`src/rtl/seg7_pattern_rx.sv`:
```
// seg7_pattern_rx: snoops an active-low 7-segment bus (bit0=a .. bit6=g),
// waits for a pattern to hold steady, decodes it back to a decimal digit and
// packs accepted digits into a BCD word (first digit in the top nibble).
module seg7_pattern_rx #(
  parameter int STABLE_CYCLES = 4,
  parameter int DIGITS        = 4
) (
  input  logic                  clk,
  input  logic                  reset,
  input  logic [6:0]            seg_in,
  input  logic                  seg_valid,
  output logic [3:0]            digit,
  output logic                  digit_valid,
  output logic                  err,
  output logic [4*DIGITS-1:0]   word,
  output logic                  word_valid,
  output logic                  busy
);

  localparam int CW = $clog2(STABLE_CYCLES + 1);
  localparam int DW = $clog2(DIGITS + 1);
  localparam int WW = 4 * DIGITS;
  localparam logic [CW-1:0] CNT_MAX   = CW'(STABLE_CYCLES);
  localparam logic [DW-1:0] DCNT_LAST = DW'(DIGITS - 1);
  // A single sample is enough to accept when the filter depth is one.
  localparam bit ONE_SHOT = (STABLE_CYCLES == 1);

  typedef enum logic [1:0] {IDLE, STABLE, HOLD} state_t;
  typedef enum logic [1:0] {K_DIGIT, K_BLANK, K_ILLEGAL} kind_t;
  typedef struct packed {
    kind_t      kind;
    logic [3:0] value;
  } decode_t;

  // Patterns are written g..a, so bit6 (segment g) is the leftmost character.
  function automatic decode_t decode(input logic [6:0] pat);
    decode_t r;
    r.kind  = K_DIGIT;
    r.value = 4'd0;
    case (pat)
      7'b1000000: r.value = 4'd0;
      7'b1111001: r.value = 4'd1;
      7'b0100100: r.value = 4'd2;
      7'b0110000: r.value = 4'd3;
      7'b0011001: r.value = 4'd4;
      7'b0010010: r.value = 4'd5;
      7'b0000010: r.value = 4'd6;
      7'b1111000: r.value = 4'd7;
      7'b0000000: r.value = 4'd8;
      7'b0010000: r.value = 4'd9;
      7'b1111111: r.kind  = K_BLANK;
      default:    r.kind  = K_ILLEGAL;
    endcase
    return r;
  endfunction

  state_t          state, state_next;
  logic [6:0]      cap, cap_next;
  logic [CW-1:0]   cnt, cnt_next, cnt_inc;
  logic            accept;
  decode_t         dec;
  logic [WW-1:0]   partial, partial_shift;
  logic [DW-1:0]   dcnt;

  // Every acceptance registers the current sample, so decode seg_in directly.
  assign dec           = decode(seg_in);
  assign partial_shift = (partial << 4) | WW'(dec.value);
  assign cnt_inc       = (cnt == CNT_MAX) ? cnt : cnt + 1'b1;
  assign busy          = (state == STABLE);

  // Next-state logic: stability filter and acceptance decision.
  always_comb begin
    // NOTE: every signal gets a default first so no path leaves one unassigned (no latch).
    state_next = state;
    cap_next   = cap;
    cnt_next   = cnt;
    accept     = 1'b0;
    case (state)
      IDLE: begin
        if (seg_valid) begin
          cap_next   = seg_in;
          cnt_next   = CW'(1);
          accept     = ONE_SHOT;
          state_next = ONE_SHOT ? HOLD : STABLE;
        end
      end
      STABLE: begin
        if (!seg_valid) begin
          cnt_next   = '0;
          state_next = IDLE;
        end else if (seg_in != cap) begin
          cap_next   = seg_in;
          cnt_next   = CW'(1);
          accept     = ONE_SHOT;
          state_next = ONE_SHOT ? HOLD : STABLE;
        end else begin
          cnt_next = cnt_inc;
          if (cnt_inc == CNT_MAX) begin
            accept     = 1'b1;
            state_next = HOLD;
          end
        end
      end
      HOLD: begin
        if (!seg_valid) begin
          cnt_next   = '0;
          state_next = IDLE;
        end else if (seg_in != cap) begin
          cap_next   = seg_in;
          cnt_next   = CW'(1);
          accept     = ONE_SHOT;
          state_next = ONE_SHOT ? HOLD : STABLE;
        end
      end
      default: state_next = IDLE;
    endcase
  end

  // State register for the filter FSM, capture register and stability count.
  always_ff @(posedge clk) begin
    // NOTE: registers use non-blocking assignments so all of them update together at the edge.
    if (reset) begin
      state <= IDLE;
      cap   <= '0;
      cnt   <= '0;
    end else begin
      state <= state_next;
      cap   <= cap_next;
      cnt   <= cnt_next;
    end
  end

  // Acceptance actions: digit update, word assembly and one-cycle pulses.
  always_ff @(posedge clk) begin
    if (reset) begin
      digit       <= '0;
      digit_valid <= 1'b0;
      err         <= 1'b0;
      word        <= '0;
      word_valid  <= 1'b0;
      partial     <= '0;
      dcnt        <= '0;
    end else begin
      digit_valid <= 1'b0;
      word_valid  <= 1'b0;
      err         <= 1'b0;
      if (accept) begin
        case (dec.kind)
          K_DIGIT: begin
            digit       <= dec.value;
            digit_valid <= 1'b1;
            if (dcnt == DCNT_LAST) begin
              word       <= partial_shift;
              word_valid <= 1'b1;
              partial    <= '0;
              dcnt       <= '0;
            end else begin
              partial <= partial_shift;
              dcnt    <= dcnt + 1'b1;
            end
          end
          K_BLANK: begin
            partial <= '0;
            dcnt    <= '0;
          end
          default: begin
            err     <= 1'b1;
            partial <= '0;
            dcnt    <= '0;
          end
        endcase
      end
    end
  end

endmodule

```
`config.mk`:
```
export PLATFORM = asap7
export DESIGN_NAME = seg7_pattern_rx
export DESIGN_NICKNAME = d
export VERILOG_FILES = /design/src/rtl/seg7_pattern_rx.sv
export SDC_FILE = /design/constraint.sdc
export NUM_CORES = 1
export LEC_CHECK = 0
export BUFFER_PORTS_ARGS = -buffer_cell BUFx2_ASAP7_75t_R
export CORE_AREA = 0.8 0.8 10.7 10.9
export CORNER = TC
export CTS_BUF_LIST = BUFx4_ASAP7_75t_R
export CTS_CLUSTER_DIAMETER = 20
export DETAILED_ROUTE_END_ITERATION = 8
export DIE_AREA = 0 0 11.5 11.7
export SETUP_SLACK_MARGIN = 5.0
export SYNTH_ARGS = -nofsm -noshare
export SYNTH_HDL_FRONTEND = slang
export SYNTH_SLANG_ARGS = --single-unit
```
`constraint.sdc`:
```
# times in ps, capacitances in fF
create_clock -name clk -period 290 [get_ports clk]
set_clock_uncertainty 15 [all_clocks]
set_input_delay 29 -clock clk [delete_from_list [all_inputs] [get_ports clk]]
set_output_delay 29 -clock clk [all_outputs]
set_load 2 [all_outputs]
```
[After elaboration in Yosys (flattened, before gate mapping)]
Index checks and enable logic that the tools add are counted.
Storage, ports and cells
  register bits after elaboration: 50
  memories kept: 0
  memory bits (writable): 0
  output and inout port bits: 24
  latch bits: 0
  bits in read-only memories: 0
  input port bits: 10
Operators by class
  $lt $le $gt $ge: 0
  multiplexer cells: 31
  shift operators: 0
  $add $sub $neg: 2
  reductions and logical operators: 15
  $mul: 0
  divide/modulo/power cells: 0
  bitwise operators: 3
  equality and inequality tests: 22
Operators with widths (number)
  case mux 4 bit (9 select lines): 1
  == test 7 bit (second input constant): 4
  2-to-1 mux 12 bit: 2
  2-to-1 mux 3 bit: 8
  == test 7 x 5 -> 1 bit (second input constant): 3
  2-to-1 mux 7 bit: 3
  bitwise OR 16 x 4 -> 16 bit: 1
  == test 7 x 6 -> 1 bit (second input constant): 2
  case mux 7 bit (2 select lines): 1
  2-to-1 mux 2 bit: 6
  OR reduction 10 bit: 1
  case mux 3 bit (3 select lines): 1
  AND reduction 3 bit: 3
  == test 7 x 2 -> 1 bit (second input constant): 1
  logical NOT 7 bit: 1
  2-to-1 mux 1 bit: 7
  inequality test 7 bit: 1
  adder 3 x 1 -> 3 bit (second input constant): 2
  == test 3 bit (second input constant): 2
  case mux 2 bit (3 select lines): 1
  OR reduction 2 bit: 3
  == test 2 x 1 -> 1 bit (second input constant): 2
  logical NOT 2 bit: 2
  inequality test 2 x 1 -> 1 bit (second input constant): 2
  other kinds (12): 13

[Longest topological paths before layout]
Gate-level depths: netlist of the first run.
  depth after elaboration: 9
  gate-level depth with buffers: 9
  depth with buffers taken out: 6

[Worst setup path before layout of the first run]
OpenSTA, ideal clock, no wires.
  path kind: register to register
  from: register state[0]
  to: register partial[1]
  period minus slack after synthesis: 299.3 ps
  buffers on the path: 1
  cell stages (with the launch flop): 8
  required time: 253.5 ps
  data arrival time: 262.8 ps
  setup slack: -9.3 ps
  library setup time: 21.5 ps
  cells stage by stage: DFFHQNx1 > INVx1 > AND3x1 > AND4x2 > NAND2x1 > BUFx2 > OR3x1 > AOI21x1
Between the ends
  longest elaborated chain between the ends: 2
RTL lines
  from (decl): line 57  | state_t state, state_next;
  from (signal assigned): line 127  | state <= state_next;
  == test 2 x 1 -> 1 bit: line 78  | case (state)
  2-to-1 mux 1 bit
  to (signal assigned): line 158  | partial <= partial_shift;
  to (decl): line 62  | logic [WW-1:0] partial, partial_shift;
Every way passes these cells.
A chain may end at the register's enable or synchronous reset.

[Final worst setup path of the first run]
  from: register cap[2]
  to: register word[15]
Between the ends
  longest elaborated chain between the ends: 5
RTL lines
  from (decl): line 58  | logic [6:0] cap, cap_next;
  from (signal assigned): line 128  | cap <= cap_next;
  inequality test 7 bit: line 91  | end else if (seg_in != cap) begin
  2-to-1 mux 1 bit: line 91
  2-to-1 mux 1 bit: line 88  | if (!seg_valid) begin
  2-to-1 mux 1 bit
  AND reduction 3 bit (no line)
  to (signal assigned): line 153  | word <= partial_shift;
  to (decl): line 15  | output logic [4*DIGITS-1:0] word,
Every way passes these cells.

==> flow_summary.ini, run 1 <==
[status]
outcome = finished with violations
violations = negative setup slack

[timing]
drv_slew = 0
finalSetupViolations = 26
fin_crit_ps = 300.6
tightest_slew_ps = 83.40
setup_ws_ps = -10.64
rsz0062_at_grt = yes
finalHoldViolCount = 0
max-slew-margin-rel_pct = 73.94
min_period_over_period_pct = 103.7
clock.fmax_ghz = 3.326

[hold_path]
hp-class = input port to flip-flop
hold-path-endpoint = state[1]$_SDFFE_PP0P_
min-delay-start = seg_valid
whs_path_depth = 4

[finish]
drive_gt1_share_pct = 44.03
nNetsFinal = 386
area.growth.synth_to_final_pct = 23.37
post-route-util_pct = 47.39
stdcell_area_um2 = 46.79
fillers = 516
antenna_cells = 0

[power_and_ir_drop]
p_int_w = 0.0002674
pwr-share-seq_pct = 56.5
clkPwrFrac_pct = 30.5
power_w = 0.0003658
combPwrFrac_pct = 12.9
leakagePower_nw = 45.95
ir_drop_mv = 2.398
sw_frac_of_total_pct = 26.89
p_per_area_nw_per_um2 = 7819
switchingPower_w = 0.00009835

[synth]
synth_top_area_share_pct = 38.45
async_reset_ff_share_pct = 0
synthTopCellsByArea = DFFHQNx1, OA211x2, AO21x1
postSynthAreaPerCell_um2 = 0.1239
synth_ff_type = DFFHQNx1
ys_seq_area_share_pct = 38.45
yosys_register_bits = 50
synth.distinct_cells = 30
ys_top_cells_by_count = INVx1, DFFHQNx1, AO21x1
yosys.area.top_type = DFFHQNx1
syn_area_um2 = 37.92
synth.most_common_cell = INVx1
yosysWarnings = 1
synth_fp_nets = 316
syn_inst = 306

[cts]
cts_buffer_depth = 2
cts_tree = built
h-tree-depth = 2
root_buffer = BUFx4
clk_latency_ps = 60
cts_made_buffers = 5
clock_sinks = 50
clkTransAtPathRegs_ps = 31

[die]
io_pins = 34
die_y_um = 11.70
rows = 37
fp.dieW_um = 11.50
coreArea_um2 = 98.72
dieArea_um2 = 134.6
initial_utilization_pct = 38.41

[drt]
drtAntennaViolNets = 0
first_pass_iters = 4
vias_per_cell = 6.142
drt-m2-wl_um = 288
wl_m3_um = 347
wl_per_cell_um = 1.528
routed_wl_um = 689
drt-initial-drc-count = 77
drcViolationCount = 0
m4_length_um = 41
vias = 2770

[critical_path]
cp-end-kind = flip-flop
r2r-end = word[15]$_SDFFE_PP0P_
cp.arrival_ps = 335
crit_required_ps = 324
rr_worst_depth = 7
start_kind = flip-flop
cp_max_fo = 12
path_class = flip-flop to flip-flop
reg2reg_slack_ps = -11
timing.rr.start = cap[2]$_SDFFE_PP0P_

[placement]
globalplace.congestion = 0.5257
dpl_cell_area_um2 = 44.40
portBuffers = 33
hpwlAfterDp_um = 511.5

[job]
drv_cap = 0

[grt]
grt_pass1_wl_um = 1145
grt_pass1_vias = 2708
grt_max_degree = 22
overflow = 0
grt_usage_pct = 6.361
## critical path, stage by stage (launching register included)
cell      delay [ps]
DFFHQNx1          61
XOR2x2            37
AND4x1            34
AND3x1            31
OA211x2           39
BUFx6f            25
AO21x1            19
OA211x2           26
## metrics by stage
step                TNS [ps]  setup slack [ps]  cells  hold slack (ps)
finish                -171.6            -10.64    451            4.503
global route          -434.9            -20.01    451            4.483
CTS                   -156.4            -10.65    447            4.073
detailed placement    -521.3            -24.10    432            39.75
global placement      -467.3            -21.58    432            40.05
floorplan             -12.94            -2.549    306            16.05
## final cells by class
cell class,count,area (um2),share of cell area (%)
multi-input cells,183,19.65,42.01
flip-flops and latches,50,14.58,31.16
repair buffers,83,7.057,15.08
inverters,53,2.333,4.986
well taps,74,2.158,4.612
clock buffers,5,0.5103,1.091
clock inverters,3,0.4957,1.060
## cells by family after synthesis
group           count (synthesis)  synth area share (%)
compound gates                 90                 26.11
simple gates                   83                 20.57
buf+inv                        75                 11.50
flops                          50                 38.45
xor+xnor                        8                 3.383
## power groups by stage
| stage | clock network, W | registers (W) | logic, W |
|---|---|---|---|
| after global placement | 0 | 0.000216 | 0.0000447 |
| after floorplan | 0 | 0.000216 | 0.0000336 |
| after CTS | 0.000114 | 0.000207 | 0.0000462 |
| after detailed placement | 0 | 0.000216 | 0.0000448 |
| after global routing | 0.000119 | 0.000207 | 0.0000498 |
| final | 0.000112 | 0.000207 | 0.0000473 |
## worst max-delay path by stage
| stage | from | to | cells past startpoint |
|---|---|---|---|
| after floorplan | cap[1]$_SDFFE_PP0P_ | dcnt[0]$_SDFFE_PP0P_ | 7 |
| after global placement | seg_in[2] | digit[2]$_SDFFE_PP0P_ | 9 |
| after detailed placement | seg_in[2] | digit[2]$_SDFFE_PP0P_ | 9 |
| after CTS | cap[2]$_SDFFE_PP0P_ | dcnt[1]$_SDFFE_PP0P_ | 7 |
| after global routing | cap[2]$_SDFFE_PP0P_ | dcnt[1]$_SDFFE_PP0P_ | 7 |
| final | cap[2]$_SDFFE_PP0P_ | word[15]$_SDFFE_PP0P_ | 7 |
## per-layer routing
layer  vias to the layer above  share of wire [%]  GRT usage [%]
M2                        1477                 42          13.62
M6                           0                  0              0
M7                           -                  0              0
M5                           0                1.7          1.667
M4                          20                6.0          1.794
M1                        1187                  -              -
M3                          86                 50          13.75
## flip-flops by register name (all words and copies together) (netlist names)
register     cells
err              1
cap              7
digit            4
state            2
word            16
dcnt             3
digit_valid      1
word_valid       1
cnt              3
partial         12
## layout by cell type (no fill, tap or decap), drive strengths merged, types with 2 or more instances in the layout
cell / n
DFFHQN: 50
OA21: 12
OR3: 10
AO32: 6
OR4: 3
AND3: 12
AO21: 27
NAND2: 15
AND4: 10
AOI21: 9
AND5: 2
BUF: 88
OA211: 26
AOI211: 3
AO33: 4
NOR3: 2
NOR2: 16
AND2: 9
XOR2: 8
INV: 55
OR2: 5
## repair_timing
| item | 4_1_cts | 5_1_grt |
|---|---|---|
| hold buffers | 5 | 0 |
| pin swaps | 14 | 18 |
| resized for setup | 2 | 7 |
| setup endpoints to repair | 35 | 40 |
| hold endpoints to repair | 5 | 0 |
| setup buffers | 1 | 3 |
| gates cloned | 1 | 1 |
No activity file was read; power rests on OpenSTA's default activity.
==> inputs of run 2 (changes only) <==
--- a/config.mk
+++ b/config.mk
@@ -6,12 +6,12 @@
 export NUM_CORES = 1
 export LEC_CHECK = 0
 export BUFFER_PORTS_ARGS = -buffer_cell BUFx2_ASAP7_75t_R
-export CORE_AREA = 0.8 0.8 10.7 10.9
+export CORE_AREA = 1 1 10.9 11.1
 export CORNER = TC
 export CTS_BUF_LIST = BUFx4_ASAP7_75t_R
 export CTS_CLUSTER_DIAMETER = 20
 export DETAILED_ROUTE_END_ITERATION = 8
-export DIE_AREA = 0 0 11.5 11.7
+export DIE_AREA = 0 0 11.9 12.1
 export SETUP_SLACK_MARGIN = 5.0
 export SYNTH_ARGS = -nofsm -noshare
 export SYNTH_HDL_FRONTEND = slang
==> constraint.sdc (replaced) <==
# times in ps, capacitances in fF
create_clock -name clk -period 290 [get_ports clk]
set_clock_uncertainty 15 [all_clocks]
set_input_delay 58 -clock clk [delete_from_list [all_inputs] [get_ports clk]]
set_output_delay 58 -clock clk [all_outputs]
set_load 2 [all_outputs]
==> run 2 against run 1 <==
- the run still ends with negative setup slack unresolved
- first-iteration DRC count is 3.9% lower
- setup slack worse by 2.2 ps
- global-route usage shrank 0.23 points
- combinational power is essentially flat
- utilization shrank 0.33 points
- critical path depth is the same
- largest cell class unchanged
- non-clock buffer count shrank 3
- routed wire length rose by 5.2%
- highest routed layer unchanged
- total power shrank 0.85%
==> flow_summary.ini, run 2 (synthesized netlist as in run 1, its figures left out) <==
[placement]
hpwlAfterDp_um = 514.9
placed_cells = 432
portBuffers = 33
globalplace.congestion = 0.5313
dpl_cell_area_um2 = 44.63

[grt]
overflow = 0
grt_max_degree = 22
grt_usage_pct = 6.131
grt_pass1_vias = 2687
grt_pass1_wl_um = 1188

[timing]
clock.fmax_ghz = 3.302
fin_crit_ps = 302.8
finalSetupViolations = 27
max-slew-margin-rel_pct = 73.20
drv_slew = 0
rsz0062_at_grt = yes
setup_ws_ps = -12.82
finalHoldViolCount = 0
tightest_slew_ps = 85.76
min_period_over_period_pct = 104.4

[drt]
drcViolationCount = 0
drt-initial-drc-count = 74
vias_per_cell = 6.353
first_pass_iters = 4
wl_per_cell_um = 1.618
drtAntennaViolNets = 0
vias = 2846
routed_wl_um = 725

[finish]
regMostFlops = word
drive_gt1_share_pct = 42.51
layout_common_cells = INVx1, DFFHQNx1, BUFx3
antenna_cells = 0
top_regs = word (16), partial (12), cap (7)
area.growth.synth_to_final_pct = 21.84
final_common_cell = INVx1
largest_reg_flops = 16
nNetsFinal = 383
fillers = 541
layout.cells.non_filler = 448
stdcell_area_um2 = 46.20

[cts]
root_buffer = BUFx4
cts_tree = built
clock_sinks = 50
clkTransAtPathRegs_ps = 31
clk_latency_ps = 60
cts_made_buffers = 5
cts_buffer_depth = 2
cts_hold_buf = 0
h-tree-depth = 2

[critical_path]
cp.arrival_ps = 336
timing.rr.start = cap[1]$_SDFFE_PP0P_
cp_max_fo = 13
cp-end-kind = flip-flop
start_kind = flip-flop
path_class = flip-flop to flip-flop
crit_required_ps = 323
startpoint = cap[1]$_SDFFE_PP0P_
reg2reg_slack_ps = -13

[hold_path]
hp-class = input port to flip-flop
min-delay-start = seg_valid

[die]
dieArea_um2 = 144.0
fp.dieW_um = 11.90
initial_utilization_pct = 38.63
die_y_um = 12.10
rows = 37
io_pins = 34
coreArea_um2 = 98.18

[status]
violations = negative setup slack
outcome = finished with violations

[job]
drv_cap = 0

[power_and_ir_drop]
p_per_area_nw_per_um2 = 7850
leakagePower_nw = 45.34
ir_drop_mv = 2.516
[run 2: changes by cell type in the layout (fill, tap and decap cells not counted), moves of 2 or more]
cell and delta:
BUFx2 -5, BUFx3 +4, INVx4 -2, NAND2x1 +5
NAND2x2 -5
[run 2: stage by stage]
| step | util (%) | total power, W | TNS, ps | worst slack (ps) | hold slack (ps) |
|---|---|---|---|---|---|
| 6_report | 47.06 | 0.0003627 | -225.7 | -12.82 | 16.05 |
| 3_5_place_dp | 45.46 | 0.0002622 | -1749 | -46.66 | 44.22 |
| 4_1_cts | 46.58 | 0.0003637 | -190.1 | -11.57 | 15.26 |
| 5_1_grt | 47.06 | 0.0003711 | -382.8 | -20.15 | 15.07 |
| 2_1_floorplan | - | 0.0002529 | -537.2 | -20.74 | 41.49 |
| 3_3_place_gp | 45.46 | 0.0002619 | -1601 | -42.59 | 43.93 |
[run 2: area by class of cell]
type                    count  area [um2]  area share, %
clock buffers               5      0.5103          1.104
multi-input cells         183       19.61          42.44
clock inverters             3      0.2479         0.5364
flip-flops and latches     50       14.58          31.56
well taps                  74       2.158          4.670
repair buffers             80       6.780          14.67
inverters                  53       2.318          5.017
[run 2: worst max-delay path, cell delays in order (launching register included)]
cell and delay (ps):
DFFHQNx1 61, XOR2x2 37, AND4x1 36, AND3x1 29
OA211x2 38, BUFx6f 27, AO21x1 21, OA211x2 26
[run 2: layer usage]
layer	GRT usage, %	vias to the layer above	wire (um)
M7	0	-	0
M6	0	0	0
M5	1.421	0	16
M4	1.679	23	54
M3	12.74	112	361
M2	13.91	1531	293
M1	-	1180	-
[run 2: power breakdown]
part	switching (W)	internal, W	leakage, nW
Clock	0.0000722	0.0000364	0.878
Sequential	0.00000183	0.000205	11.0
Combinational	0.0000224	0.0000247	33.5
[run 2: repair_timing]
action                                  CTS  global route
endpoints found under the setup margin   34            41
setup buffers                             2             4
pin swaps                                 4             5
gates cloned                              1             1
resized for setup                         1             1
[run 2: path summary, 6_finish.rpt]
path | end | depth (start not counted)
worst max-delay path | word[10]$_SDFFE_PP0P_ | 7
worst min-delay path | state[0]$_SDFFE_PP0P_ | 3
worst max register to register | word[10]$_SDFFE_PP0P_ | 7
worst min register to register | word[1]$_SDFFE_PP0P_ | 1
